===== src/rtl/reg_dump_sequencer_if.sv =====
// Bundle between the dump sequencer, the CPU control FSM, the register-file
// debug port and ascii_master_controller.
interface reg_dump_sequencer_if;
  logic        start;
  logic        busy;
  logic        done;
  logic [4:0]  debug_reg;
  logic [31:0] debug_reg_data;
  // Cell write handshake: ascii_write_en is the valid. While it is high,
  // address and data stay frozen. The write is taken at the first rising
  // edge where ascii_ready is also high.
  logic        ascii_write_en;
  logic [12:0] ascii_write_address;
  logic [31:0] ascii_input;
  logic        ascii_ready;

  modport master (
    input  start, debug_reg_data, ascii_ready,
    output busy, done, debug_reg, ascii_write_en, ascii_write_address, ascii_input
  );

  modport slave (
    output start, debug_reg_data, ascii_ready,
    input  busy, done, debug_reg, ascii_write_en, ascii_write_address, ascii_input
  );
endinterface


===== src/rtl/reg_dump_sequencer.sv =====
// Walks the register-file debug port and writes each register as 8 hex ASCII
// cells, one screen row per register. Define REG_DUMP_LABEL_EN to add an "xNN:" label per row.
module reg_dump_sequencer #(
  parameter int          NUM_REGS     = 32,
  parameter int          COLS         = 80,
  parameter int          BASE_ADDR    = 0,
  parameter int          READ_LATENCY = 1,
  parameter logic [23:0] ATTR         = 24'hFFFFFF
) (
  input  logic                 clk,
  input  logic                 rst,
  reg_dump_sequencer_if.master bus,
  output logic [2:0]           dbg_state
);

  typedef enum logic [2:0] {
    S_IDLE, S_RD_WAIT, S_CAPTURE, S_EMIT, S_NEXT, S_DONE
  } state_t;

`ifdef REG_DUMP_LABEL_EN
  localparam int NCHARS = 12;
`else
  localparam int NCHARS = 8;
`endif

  localparam logic [2:0] LAT_LOAD   = 3'(READ_LATENCY);
  localparam logic [4:0] LAST_IDX   = 5'(NUM_REGS - 1);
  localparam logic [3:0] LAST_COL   = 4'(NCHARS - 1);
  localparam state_t     LOAD_STATE = (READ_LATENCY == 0) ? S_CAPTURE : S_RD_WAIT;

  state_t      state, state_n;
  logic [4:0]  reg_idx;
  logic [3:0]  col;
  logic [2:0]  lat_cnt;
  logic [31:0] shreg;
  logic        in_hex;
  logic [7:0]  hex_ch;
  logic [7:0]  cell_ch;
  logic        emit;

  assign emit = (state == S_EMIT);

  always_ff @(posedge clk or negedge rst) begin
    if (!rst) state <= S_IDLE;
    else      state <= state_n;
  end

  always_comb begin
    state_n = state;
    case (state)
      S_IDLE:    if (bus.start) state_n = LOAD_STATE;
      S_RD_WAIT: if (lat_cnt <= 3'd1) state_n = S_CAPTURE;
      S_CAPTURE: state_n = S_EMIT;
      S_EMIT:    if (bus.ascii_ready && (col == LAST_COL)) state_n = S_NEXT;
      S_NEXT:    state_n = (reg_idx == LAST_IDX) ? S_DONE : LOAD_STATE;
      S_DONE:    state_n = S_IDLE;
      default:   state_n = S_IDLE;
    endcase
  end

  always_ff @(posedge clk or negedge rst) begin
    if (!rst) begin
      reg_idx <= '0;
      col     <= '0;
      lat_cnt <= '0;
      shreg   <= '0;
    end else begin
      case (state)
        S_IDLE: if (bus.start) begin
          reg_idx <= '0;
          lat_cnt <= LAT_LOAD;
        end
        S_RD_WAIT: lat_cnt <= lat_cnt - 3'd1;
        S_CAPTURE: begin
          shreg <= bus.debug_reg_data;
          col   <= '0;
        end
        // The current nibble always sits in shreg[31:28]. It shifts out only
        // once its hex cell has been accepted.
        S_EMIT: if (bus.ascii_ready) begin
          col <= col + 4'd1;
          if (in_hex) shreg <= {shreg[27:0], 4'h0};
        end
        S_NEXT: if (reg_idx != LAST_IDX) begin
          reg_idx <= reg_idx + 5'd1;
          lat_cnt <= LAT_LOAD;
        end
        default: ;
      endcase
    end
  end

  assign hex_ch = (shreg[31:28] < 4'd10) ? (8'h30 + {4'h0, shreg[31:28]})
                                         : (8'h37 + {4'h0, shreg[31:28]});

`ifdef REG_DUMP_LABEL_EN
  logic [1:0] tens;
  logic [4:0] ones;
  logic [7:0] label_ch;

  assign in_hex = (col >= 4'd4);

  always_comb begin
    tens = 2'd0;
    ones = reg_idx;
    if (reg_idx >= 5'd30) begin
      tens = 2'd3;
      ones = reg_idx - 5'd30;
    end else if (reg_idx >= 5'd20) begin
      tens = 2'd2;
      ones = reg_idx - 5'd20;
    end else if (reg_idx >= 5'd10) begin
      tens = 2'd1;
      ones = reg_idx - 5'd10;
    end
  end

  always_comb begin
    label_ch = 8'h78;
    case (col[1:0])
      2'd0: label_ch = 8'h78;
      2'd1: label_ch = 8'h30 + {6'd0, tens};
      2'd2: label_ch = 8'h30 + {3'd0, ones};
      2'd3: label_ch = 8'h3A;
      default: label_ch = 8'h78;
    endcase
  end

  assign cell_ch = in_hex ? hex_ch : label_ch;
`else
  assign in_hex  = 1'b1;
  assign cell_ch = hex_ch;
`endif

  assign bus.busy           = (state != S_IDLE);
  assign bus.done           = (state == S_DONE);
  assign bus.debug_reg      = reg_idx;
  assign bus.ascii_write_en = emit;
  // The cell address is formed at 13 bits on purpose, so it wraps at the end of cell space.
  assign bus.ascii_write_address = emit ?
    (13'(BASE_ADDR) + 13'(reg_idx) * 13'(COLS) + {9'd0, col}) : 13'd0;
  assign bus.ascii_input = emit ? {cell_ch, ATTR} : 32'd0;
  assign dbg_state       = state;

endmodule


===== src/flat_wrapper.sv =====
// flat-port wrapper written by rule: the top's interface ports become plain ports
module reg_dump_sequencer_flat 
#(
  parameter int          NUM_REGS     = 32,
  parameter int          COLS         = 80,
  parameter int          BASE_ADDR    = 0,
  parameter int          READ_LATENCY = 1,
  parameter logic [23:0] ATTR         = 24'hFFFFFF
)
  (clk, rst, dbg_state, bus_start, bus_debug_reg_data, bus_ascii_ready, bus_busy, bus_done, bus_debug_reg, bus_ascii_write_en, bus_ascii_write_address, bus_ascii_input);
  reg_dump_sequencer_if bus_i ();
  input  logic clk;
  input  logic rst;
  output logic [2:0] dbg_state;
  input wire logic [$bits(bus_i.start)-1:0] bus_start;
  input wire logic [$bits(bus_i.debug_reg_data)-1:0] bus_debug_reg_data;
  input wire logic [$bits(bus_i.ascii_ready)-1:0] bus_ascii_ready;
  output wire logic [$bits(bus_i.busy)-1:0] bus_busy;
  output wire logic [$bits(bus_i.done)-1:0] bus_done;
  output wire logic [$bits(bus_i.debug_reg)-1:0] bus_debug_reg;
  output wire logic [$bits(bus_i.ascii_write_en)-1:0] bus_ascii_write_en;
  output wire logic [$bits(bus_i.ascii_write_address)-1:0] bus_ascii_write_address;
  output wire logic [$bits(bus_i.ascii_input)-1:0] bus_ascii_input;
  assign bus_i.start = bus_start;
  assign bus_i.debug_reg_data = bus_debug_reg_data;
  assign bus_i.ascii_ready = bus_ascii_ready;
  assign bus_busy = bus_i.busy;
  assign bus_done = bus_i.done;
  assign bus_debug_reg = bus_i.debug_reg;
  assign bus_ascii_write_en = bus_i.ascii_write_en;
  assign bus_ascii_write_address = bus_i.ascii_write_address;
  assign bus_ascii_input = bus_i.ascii_input;
  reg_dump_sequencer #(.NUM_REGS(NUM_REGS), .COLS(COLS), .BASE_ADDR(BASE_ADDR), .READ_LATENCY(READ_LATENCY), .ATTR(ATTR)) u_core (.clk(clk), .rst(rst), .bus(bus_i), .dbg_state(dbg_state));
endmodule

===== config.mk =====
export PLATFORM = asap7
export DESIGN_NAME = reg_dump_sequencer_flat
export DESIGN_NICKNAME = d
export VERILOG_FILES = /design/src/rtl/reg_dump_sequencer_if.sv /design/src/rtl/reg_dump_sequencer.sv /design/src/flat_wrapper.sv
export SDC_FILE = /design/constraint.sdc
export NUM_CORES = 1
export LEC_CHECK = 0
export ABC_AREA = 1
export BUFFER_PORTS_ARGS = -buffer_cell BUFx2_ASAP7_75t_R
export CORE_MARGIN = 1
export CORE_UTILIZATION = 25
export CORNER = WC
export CTS_BUF_LIST = BUFx4_ASAP7_75t_R BUFx8_ASAP7_75t_R
export DETAILED_ROUTE_END_ITERATION = 10
export PLACE_DENSITY = 0.51
export SKIP_LAST_GASP = 1
export SYNTH_ARGS = -nofsm -noshare
export SYNTH_HDL_FRONTEND = slang
export SYNTH_SLANG_ARGS = --single-unit

===== constraint.sdc =====
# times in ps, capacitances in fF
create_clock -name clk -period 960 [get_ports clk]
set_input_delay 192 -clock clk [delete_from_list [all_inputs] [get_ports clk]]
set_output_delay 192 -clock clk [all_outputs]
set_load 0.5 [all_outputs]

After elaboration in Yosys (flattened, before gate mapping):

Cells that the tools add are included.
Widths: inputs -> output; s select.

* bits in registers: 47
* latch bits: 0
* RAM bits: 0
* memory bits (read-only): 0
* output and inout port bits: 56
* word-level logic and storage cells: 54
* memories: 0

* $add $sub $neg: 6
* $mul: 1
* divide/modulo/power cells: 0
* $lt $le $gt $ge: 2
* eq/ne operators: 13
* shift operators: 0
* multiplexer cells: 17
* bitwise operators: 0
* reductions and logical operators: 10

Operator list (number)
* $mux 32: 2
* $pmux 32 s2: 1
* $mux 3: 5
* $pmux 3 s5: 1
* $add 6x4->7 const A: 2
* $add 12x4->13: 1
* $mux 13: 1
* $mux 5: 2
* $pmux 5 s2: 1
* $pmux 3 s3: 1
* $reduce_and 3->1: 3
* $mul 5x3->8 const B: 1
* $mux 8: 1
* $pmux 4 s2: 1
* $eq 3x2->1 const B: 2
* $eq 3x3->1 const B: 2
* $ne 2x2->1 const B: 3
* $reduce_bool 3->1: 2
* $add 5x1->5 const B: 1
* $eq 5x5->1 const B: 1
* $ne 5x5->1 const B: 1
* $add 4x1->4 const B: 1
* $eq 4x3->1 const B: 1
* $lt 4x4->1 const B: 1
* 9 further kinds: 11

Longest topological paths before layout:

Gate-level depths: netlist (run 1).

* depth in word-level cells: 4
* mapped depth: 8

Worst setup path before layout (run 1):

Ideal clock, no wire load.

* kind: reg-to-output
* start: register u_core.state[0], in the netlist u_core.dbg_state[0]
* end: output bus_ascii_write_address[6]
* data arrival time: 323.9 ps
* data required time: 768.0 ps
* path slack: 444.1 ps
* cell stages (with the launch flop): 8
* buffers on the path: 3
* cell sequence: DFFASRHQNx1 > BUFx12f > INVx8 > NAND3x2 > INVx3 > BUFx12f > BUFx4f > AND3x1

* longest elaborated chain between the ends: 2

RTL lines
* start, declared: line reg_dump_sequencer.sv:31 `state_t state, state_n;`
* start signal, assigned: line reg_dump_sequencer.sv:45 `else state <= state_n;`
* $eq 3x2->1: line reg_dump_sequencer.sv:41 `assign emit = (state == S_EMIT);`
* named net bus_ascii_write_en: line flat_wrapper.sv:21 `output wire logic [$bits(bus_i.ascii_write_en)-1:0] bus_ascii_write_en;`
* $mux 13: line reg_dump_sequencer.sv:140 `assign bus.ascii_write_address = emit ?`
* end, declared: line flat_wrapper.sv:22 `output wire logic [$bits(bus_i.ascii_write_address)-1:0] bus_ascii_write_address;`

The timed path passes the listed nets, and every way through them passes these cells.

Worst setup path in the final report (run 1):

* start: register u_core.state[2], in the netlist u_core.dbg_state[2]
* end: output bus_ascii_write_address[11]

* longest elaborated chain between the ends: 2

RTL lines (line)
* $eq 3x2->1: reg_dump_sequencer.sv:41
* $mux 13: reg_dump_sequencer.sv:140

No other way between the ends.

==> qor.csv, run 1 <==
stage;metric;value;unit
outcome;status;completed;
global_routing;grt_pass1_vias;3071;
sta;setup_violations;0;
route;drt-pass1-iter-count;4;
floorplan;die_h;15.5;um
sta;setup_ws;169;ps
synth;postSynthCellCount;324;
synth;avgSynthCellArea;0.140;sq um
route;routedWlPerCell;1.75;um
sta;rsz0062_at_grt;false;
finish;layout_commonest_cell;BUFx2;
synth;synth_area_leader_cell;DFFASRHQNx1;
route;wl_m2;362;um
place;gp_congestion;0.533;
sta;skew;6.26;ps
synth;yosysSeqAreaShare;39.4;%
global_routing;grt_start_max_net_pins;72;
synth;ys_top_cells_by_area;DFFASRHQNx1 39%, NOR2x1 10%, OAI22x1 10%, AO21x1 6.8%, BUFx2 5.3%;
critical_path;endpoint_kind;primary output;
job;max_cap_violations;0;
synth;ys_types;36;
pwr;p_leak;0.511;uW
sta;tns;0;ps
sta;period_share;82.4;%
finish;diodes;0;
place;dpl.hpwl;695;um
min_path;holdCritPathClass;flop to flop;
clocking;cts_buffer_depth;2;
sta;worst_slew_pin_slew;243;ps
clocking;cts.clk_slew.worst_paths;45;ps
floorplan;coreArea;177;sq um
place;io_buffers;89;
synth;synth.yosys.warnings;1;
sta;hold_violations;0;
clocking;postCtsSetupBuffers;0;
synth;ys_ff_latch;47;
pwr;ir_worst_vdd;1.29;mV
global_routing;grt_use_total;4.79;%
clocking;post_cts_resized;0;
floorplan;ioPinCount;92;
clocking;insertion_delay;86;ps
finish;layout_common_cells;92 x BUFx2, 53 x NOR2x1, 47 x DFFASRHQNx1, 47 x TIEHIx1, 35 x AO21x1;
finish;regArea;17.8;sq um
sta;fin_crit;791;ps
route;vias_per_cell;5.87;
clocking;cts_tree;done;
finish;multi_input_area;21.2;sq um
route;via_count;3053;
route;drc_errors;0;
floorplan;die-area;239;sq um
critical_path;cp-start-kind;flop;
floorplan;rows;49;
critical_path;critPathMaxFanout;71;
clocking;cts_buffers;5;
sta;max_slew_margin;24.0;%
clocking;root_buffer;BUFx4;
global_routing;grt_first_pass_wirelength;1500;um
clocking;h-tree-depth;2;
critical_path;critPathRequiredTime;768;ps
synth;synth_area;45.2;sq um
finish;areaGrowthSynthToFinish;17.6;%
route;wl_m3;440;um
route;m4_length;53;um
clocking;hold_buffers;0;
route;wl;911;um
route;final_antenna_net_count;0;
sta;slew_violations;0;
floorplan;start_util;25.5;%
clocking;cts.sinks;47;
synth;yosysTopAreaCellShare;39.4;%
finish;largest_reg_flops;32;
finish;drive_gt1_share;30.3;%
critical_path;critPathKind;flop to primary output;
floorplan;fp.dieW;15.5;um
finish;fill_cells;870;
sta;clock.fmax;1260;MHz
place;place_ws;265;ps
pwr;power.density;5540;nW/um^2
finish;final_util;30.0;%
finish;nNetsFinal;458;
global_routing;gr-total-overflow;0;
critical_path;arrival;599;ps
route;drt_iter0_markers;46;
sta;whs;80.9;ps
==> cell families (layout without fill, tap and decap cells) <==
family,Yosys count,count (layout),synth area share [%]
other,2,49,0.193
and+or+nand+nor,92,92,19.3
buffers and inverters,80,131,13.6
adders and majority gates,1,1,0.451
DFF,47,47,39.4
xor gates and xnor gates,8,8,2.84
AOI/OAI and AO/OA,94,94,24.3
==> synth_stat cells, drive strengths merged <==
library cell and n:
AND4 1, AO21 36, INV 31, TIEHI 1, NAND3 4, NAND2 14
AOI221 1, OR3 4, XNOR2 3, AND2 6, OAI21 13, NOR3 1
FA 1, AOI211 1, TIELO 1, AO22 4, DFFASRHQN 47, OA21 4
AND3 8, NOR2 54, XOR2 5, BUF 49, AOI21 4, OAI22 31
==> critical path, stage by stage, from the launching register on <==
cell and delay [ps]:
DFFASRHQNx1 163, NAND3x2 116, INVx4 116, AND2x2 69
BUFx2 30
==> worst paths after layout <==
| check | slack [ps] | cells past startpoint | end | startpoint |
|---|---|---|---|---|
| setup / recovery | 169 | 4 | bus_ascii_write_address[11] | u_core.dbg_state[2]$_DFFE_PN0P_ |
| hold / removal | 81 | 1 | u_core.shreg[13]$_DFFE_PN0P_ | u_core.shreg[13]$_DFFE_PN0P_ |
| setup reg to reg | 315 | 5 | u_core.shreg[18]$_DFFE_PN0P_ | u_core.dbg_state[2]$_DFFE_PN0P_ |
| hold reg to reg | 81 | 1 | u_core.shreg[13]$_DFFE_PN0P_ | u_core.shreg[13]$_DFFE_PN0P_ |
| max in group asynchronous | 669 | 2 | u_core.shreg[25]$_DFFE_PN0P_ | rst |
| min in group asynchronous | 116 | 1 | u_core.lat_cnt[2]$_DFFE_PN0P_ | rst |
==> metal layers <==
layer	track usage, %	up-vias	share of wire [%]
M5	2.22	0	5.9
M6	0	0	0
M2	10.8	1673	40
M7	0	-	0
M4	1.11	52	5.8
M1	-	1182	-
M3	9.34	146	48
==> power breakdown <==
group          switching [uW]  total (uW)  internal [uW]  leakage [uW]
logic                    91.5         170           77.9         0.391
clock network            15.9        27.0           11.1        0.0147
registers                23.8        98.1           74.3         0.106
total                     131         295            163         0.511
==> through the flow <==
stage | total power [uW] | cell area, sq um | std cells
floorplan | 258 | 47.3 | 371
detailed placement | 272 | 52.3 | 512
global placement | 271 | 52.3 | 512
finish | 295 | 53.2 | 520
global route | 312 | 53.2 | 520
CTS | 299 | 53.2 | 520
==> area by class of cell <==
| class | instances | area share (%) |
|---|---|---|
| Clock buffer | 6 | 1.29 |
| Tie cell | 49 | 4.03 |
| Tap cell | 98 | 5.37 |
| Inverter | 31 | 2.99 |
| Clock inverter | 2 | 0.356 |
| Multi-Input combinational cell | 195 | 39.9 |
| Sequential cell | 47 | 33.5 |
| Timing Repair Buffer | 92 | 12.6 |
Power figures use the tool's default switching activity.
==> inputs of run 2 (changes only) <==
--- a/config.mk
+++ b/config.mk
@@ -5,14 +5,14 @@
 export SDC_FILE = /design/constraint.sdc
 export NUM_CORES = 1
 export LEC_CHECK = 0
-export ABC_AREA = 1
+export ABC_AREA = 0
 export BUFFER_PORTS_ARGS = -buffer_cell BUFx2_ASAP7_75t_R
 export CORE_MARGIN = 1
 export CORE_UTILIZATION = 25
 export CORNER = WC
 export CTS_BUF_LIST = BUFx4_ASAP7_75t_R BUFx8_ASAP7_75t_R
 export DETAILED_ROUTE_END_ITERATION = 10
-export PLACE_DENSITY = 0.51
+export PLACE_DENSITY = 0.52
 export SKIP_LAST_GASP = 1
 export SYNTH_ARGS = -nofsm -noshare
 export SYNTH_HDL_FRONTEND = slang
==> constraint.sdc (replaced) <==
# times in ps, capacitances in fF
create_clock -name clk -period 759 [get_ports clk]
set_input_delay 151.8 -clock clk [delete_from_list [all_inputs] [get_ports clk]]
set_output_delay 151.8 -clock clk [all_outputs]
set_load 0.5 [all_outputs]
==> run 2 against run 1 <==
Net effect: area after synthesis decreased by 5.4%; first-iteration DRC count increased by 120%; non-clock buffer count increased by 1.
==> qor.csv, run 2 <==
stage;metric;value;unit
floorplan;start_util;25.4;%
critical_path;critPathRequiredTime;607;ps
route;vias_per_cell;6.05;
sta;worst_slew_pin_slew;235;ps
synth;ys_types;32;
global_routing;grt_pass1_vias;2924;
synth;synth_ff_type;DFFASRHQNx1;
synth;async_flop_share;100;%
clocking;h-tree-depth;2;
clocking;cts_buffer_depth;2;
global_routing;gr-total-overflow;0;
critical_path;crit_family;XOR/XNOR gates;
pwr;ir_worst_vdd;1.62;mV
floorplan;fp.dieW;15.1;um
critical_path;crit_top_cell;XNOR2x2;
synth;synth.yosys.warnings;1;
route;via_count;3002;
route;drc_errors;0;
clocking;root_buffer;BUFx4;
synth;yosysTopAreaCellShare;41.6;%
finish;layout_common_cells;93 x BUFx2, 47 x INVx1, 47 x DFFASRHQNx1, 47 x TIEHIx1, 35 x OAI21x1;
finish;areaGrowthSynthToFinish;17.6;%
finish;layout.cells.non_filler;496;
clocking;cts.sinks;47;
sta;skew;6.18;ps
critical_path;slowest_stage;DFFASRHQNx1;
finish;diodes;0;
sta;fin_crit;713;ps
clocking;post_cts_resized;0;
route;wl;898;um
finish;nNetsFinal;436;
finish;drive_gt1_share;34.5;%
finish;layout_commonest_cell;BUFx2;
synth;synth_common_cells;47 x DFFASRHQNx1, 47 x INVx1, 41 x BUFx2;
sta;rsz0062_at_grt;false;
job;max_cap_violations;0;
floorplan;die_h;15.1;um
synth;postSynthCellCount;308;
floorplan;rows;48;
route;final_antenna_net_count;0;
place;gp_congestion;0.543;
pwr;power.total;351;uW
place;dpl.hpwl;649;um
synth;ys_ff_latch;47;
sta;whs;79.8;ps
clocking;insertion_delay;84;ps
sta;setup_violations;0;
critical_path;critPathBufInv;1;
sta;period_share;93.9;%
finish;final_util;29.8;%
clocking;cts_tree;done;
pwr;p_leak;0.454;uW
clocking;cts_buffers;5;
sta;clock.fmax;1400;MHz
route;routedWlPerCell;1.81;um
critical_path;critPathKind;flop to primary output;
synth;synth_area_leader_cell;DFFASRHQNx1;
sta;max_slew_margin;26.7;%
pwr;power.density;6970;nW/um^2
critical_path;critPathLaunch;u_core.bus.debug_reg[3]$_DFFE_PN0P_;
min_path;holdCritPathClass;flop to flop;
clocking;hold_buffers;0;
critical_path;endpoint_kind;primary output;
critical_path;path_cells;XNOR2x2 -> OR3x1 -> FAx1 -> XOR2x2 -> XNOR2x2 -> AND2x2 -> BUFx2;
clocking;cts.clk_slew.worst_paths;43;ps
place;place_inst;488;
route;drt-pass1-iter-count;4;
global_routing;grt_use_total;4.74;%
critical_path;rr_startpoint;u_core.dbg_state[0]$_DFFE_PN0P_;
outcome;status;completed;
critical_path;worst_path_largest_cell_delay;145;ps
route;drt_iter0_markers;99;
floorplan;die-area;227;sq um
global_routing;grt_start_max_net_pins;67;
place;io_buffers;89;
synth;synth_area;42.8;sq um
synth;ys_top_cells_by_area;DFFASRHQNx1 42%, AO221x1 10%, OAI21x1 9.5%, BUFx2 7.0%, INVx1 4.8%;
sta;hold_violations;0;
critical_path;critPathMaxFanout;9;
finish;largest_reg_flops;32;
global_routing;grt_first_pass_wirelength;1410;um
critical_path;cp-start-kind;flop;
sta;slew_violations;0;
floorplan;coreArea;169;sq um
synth;avgSynthCellArea;0.139;sq um
min_path;min-delay-start;u_core.shreg[7]$_DFFE_PN0P_;
floorplan;ioPinCount;92;
clocking;postCtsSetupBuffers;0;
sta;tns;0;ps
critical_path;arrival;561;ps
synth;yosysSeqAreaShare;41.6;%
run 2: cell count changes after synthesis, sizes merged, moves of 5 or more:
| cell | change |
|---|---|
| NOR2 | -46 |
| INV | +19 |
| OA211 | +5 |
| AO21 | -31 |
| OR2 | +5 |
| AND2 | +5 |
| OAI21 | +22 |
| OR3 | +6 |
| OAI22 | -31 |
| AO221 | +30 |
| NAND2 | -8 |
| BUF | +7 |
run 2: worst register-to-register path: stages, from the launching register on:
cell and delay (ps):
DFFASRHQNx1 94, BUFx2 116, NOR2x1 50, OR3x1 50, BUFx2 88, AO221x1 81, OAI21x1 15
run 2: worst paths after layout:
check	endpoint	slack (ps)	depth (start not counted)
max in group asynchronous	u_core.col[0]$_DFFE_PN0P_	506	2
max reg2reg	u_core.shreg[26]$_DFFE_PN0P_	230	6
min in group asynchronous	u_core.shreg[19]$_DFFE_PN0P_	81	1
min	u_core.shreg[7]$_DFFE_PN0P_	80	1
min reg2reg	u_core.shreg[7]$_DFFE_PN0P_	80	1
max	bus_ascii_write_address[9]	46	7
run 2: metrics by stage:
stage | setup WS [ps] | instance area, sq um
floorplan | 205 | 44.8
global placement | 151 | 49.6
detailed placement | 144 | 49.6
CTS | 42.9 | 50.3
global route | 27.6 | 50.3
finish | 46.2 | 50.3
run 2: routing by layer:
layer  part of all wire (%)  vias to the layer above  wire length (um)  global-route usage (%)
M7                        0                        -                 0                       0
M6                        0                        0                 0                       0
M2                       39                     1636               349                    10.6
M3                       46                      179               409                    8.66
M5                      5.2                        0                47                    1.96
M4                       10                       48                92                    2.11
M1                        -                     1139                 -                       -
run 2: where the power goes:
group          internal (uW)  switching, uW
clock network           10.8           19.3
registers               96.1           26.5
logic                    101           96.2
total                    208            142
run 2: cell type report:
| cell class | count | area, sq um |
|---|---|---|
| fill | 832 | 118 |
| sequential | 47 | 17.8 |
| multi-input combinational | 153 | 17.7 |
| timing repair buffer | 93 | 6.78 |
| tap | 96 | 2.80 |
| inverter | 50 | 2.30 |
| tie | 49 | 2.14 |
| clock buffer | 5 | 0.510 |
| clock inverter | 3 | 0.233 |
run 2: cell families after synthesis:
group                    share of synthesized area [%]
adder cells (fa/ha/maj)                          0.477
flip-flops                                        41.6
other                                            0.204
AND/OR/NAND/NOR                                   11.7
buffers and inverters                             16.7
AO/OA/AOI/OAI                                     25.9
XOR/XNOR                                          3.37
==> inputs of run 3 (changes only) <==
--- a/config.mk
+++ b/config.mk
@@ -13,6 +13,7 @@
 export CTS_BUF_LIST = BUFx4_ASAP7_75t_R BUFx8_ASAP7_75t_R
 export DETAILED_ROUTE_END_ITERATION = 10
 export PLACE_DENSITY = 0.52
+export SETUP_SLACK_MARGIN = 50.0
 export SKIP_LAST_GASP = 1
 export SYNTH_ARGS = -nofsm -noshare
 export SYNTH_HDL_FRONTEND = slang
==> run 3 against run 2 <==
Net effect: sequential power about the same; clock skew about the same; fmax increased by 4.4%; hold slack got worse by 0.054 ps; power increased by 0.12%; non-clock buffer count increased by 2; wire length increased by 0.11%; final cell count increased by 0.40%; worst setup slack improved by 30 ps; cell area increased by 0.29%; via count increased by 0.33%.
==> qor.csv, run 3 (synthesized netlist as in run 2, its figures left out) <==
stage;metric;value;unit
outcome;status;completed;
floorplan;start_util;25.4;%
sta;tns;0;ps
floorplan;die-area;227;sq um
clocking;hold_buffers;0;
critical_path;crit_top_cell;XNOR2x2;
critical_path;path_cells;XNOR2x2 -> FAx1 -> XOR2x2 -> XNOR2x2 -> AND2x2 -> BUFx2;
sta;skew;6.16;ps
sta;rsz0062_at_grt;false;
global_routing;grt_start_max_net_pins;67;
finish;layout.cells.non_filler;498;
route;via_count;3012;
finish;regArea;17.8;sq um
clocking;insertion_delay;84;ps
global_routing;gr-total-overflow;0;
finish;fill_cells;834;
place;place_inst;488;
critical_path;endpoint_kind;primary output;
sta;clock.fmax;1460;MHz
critical_path;ff2ff_setup_slack;232;ps
critical_path;worst_path_largest_cell_delay;163;ps
pwr;p_leak;0.457;uW
sta;period_share;90.0;%
critical_path;arrival;531;ps
route;drc_errors;0;
clocking;cts.sinks;47;
sta;max_slew_margin;26.6;%
critical_path;critPathKind;flop to primary output;
floorplan;ioPinCount;92;
sta;setup_violations;0;
finish;multi_input_area;17.7;sq um
clocking;post_cts_resized;0;
min_path;holdCritPathClass;flop to flop;
global_routing;grt_pass1_vias;2938;
pwr;power.total;351;uW
clocking;cts_buffers;5;
route;routedWlPerCell;1.81;um
route;wl;899;um
sta;slew_violations;0;
finish;final_util;29.9;%
finish;layout_commonest_cell;BUFx2;
critical_path;slowest_stage;DFFASRHQNx1;
finish;nNetsFinal;438;
route;drt_iter0_markers;104;
sta;fin_crit;683;ps
critical_path;critPathMaxFanout;12;
critical_path;critPathRequiredTime;607;ps
clocking;cts_buffer_depth;2;
floorplan;rows;48;
route;final_antenna_net_count;0;
global_routing;grt_first_pass_wirelength;1420;um
finish;areaGrowthSynthToFinish;17.9;%
clocking;cts_tree;done;
critical_path;r2r_cells;6;
floorplan;coreArea;169;sq um
place;dpl.hpwl;649;um
finish;layout_common_cells;95 x BUFx2, 47 x INVx1, 47 x DFFASRHQNx1, 47 x TIEHIx1, 35 x OAI21x1;
sta;worst_slew_pin_slew;235;ps
pwr;power.density;6960;nW/um^2
pwr;ir_worst_vdd;1.62;mV
critical_path;cp-start-kind;flop;
critical_path;r2r_end;u_core.shreg[18]$_DFFE_PN0P_;
clocking;postCtsSetupBuffers;2;
job;max_cap_violations;0;
finish;largest_reg_flops;32;
finish;drive_gt1_share;34.8;%
min_path;holdPathEnd;u_core.shreg[23]$_DFFE_PN0P_;
place;gp_congestion;0.543;
min_path;min-delay-start;u_core.shreg[23]$_DFFE_PN0P_;
floorplan;die_h;15.1;um
min_path;holdPathStages;1;
finish;diodes;0;
place;io_buffers;89;
sta;whs;79.8;ps
clocking;root_buffer;BUFx4;
route;drt-pass1-iter-count;4;
sta;hold_violations;0;
clocking;h-tree-depth;2;
critical_path;rr_startpoint;u_core.dbg_state[0]$_DFFE_PN0P_;
clocking;cts.clk_slew.worst_paths;42;ps
floorplan;fp.dieW;15.1;um
route;vias_per_cell;6.05;
global_routing;grt_use_total;4.77;%
run 3: cell types whose count changed in the layout (fill, tap and decap cells not counted):
cell / before / now
BUFx2: 93 / 95
run 3: worst max-delay path by stage:
stage / from / endpoint / slack, ps / depth (start not counted)
after global placement: u_core.bus.debug_reg[3]$_DFFE_PN0P_ / bus_ascii_write_address[9] / 151 / 7
after global routing: u_core.bus.debug_reg[2]$_DFFE_PN0P_ / bus_ascii_write_address[9] / 56 / 6
final: u_core.bus.debug_reg[2]$_DFFE_PN0P_ / bus_ascii_write_address[9] / 76 / 6
after CTS: u_core.bus.debug_reg[2]$_DFFE_PN0P_ / bus_ascii_write_address[9] / 74 / 6
after floorplan: u_core.bus.debug_reg[3]$_DFFE_PN0P_ / bus_ascii_write_address[9] / 205 / 7
after detailed placement: u_core.bus.debug_reg[3]$_DFFE_PN0P_ / bus_ascii_write_address[9] / 144 / 7
run 3: metrics by stage:
stage	instance area, sq um	setup slack, ps
final	50.5	76.1
after global routing	50.5	55.5
after CTS	50.5	74.4
after detailed placement	49.6	144
after global placement	49.6	151
after floorplan	44.8	205
run 3: critical path: cells and delay by family, from the launching register on:
kind | cells | cell delay, ps
XOR/XNOR | 3 | 184
flip-flops | 1 | 163
adder cells (fa/ha/maj) | 1 | 40
AND/OR/NAND/NOR | 1 | 29
buffers and inverters | 1 | 29
run 3: layout make-up:
class / instances / share of cell area (%)
Clock buffer: 5 / 1.01
Clock inverter: 3 / 0.462
Inverter: 50 / 4.57
Multi-Input combinational cell: 153 / 35.1
Sequential cell: 47 / 35.3
Tap cell: 96 / 5.55
Tie cell: 49 / 4.25
Timing Repair Buffer: 95 / 13.7
run 3: report_power, final:
part,total [uW],switching [uW],internal [uW]
sequential,122,25.3,96.1
combinational,199,97.5,102
clock,30.1,19.3,10.8
total,351,142,208
run 3: routing by layer:
layer,routed length [um],part of all wire (%),up-vias,track usage (%)
M1,-,-,1143,-
M6,0,0,0,0
M3,412,46,176,8.75
M4,91,10,48,2.11
M5,47,5.2,0,1.96
M2,348,39,1645,10.6
M7,0,0,-,0
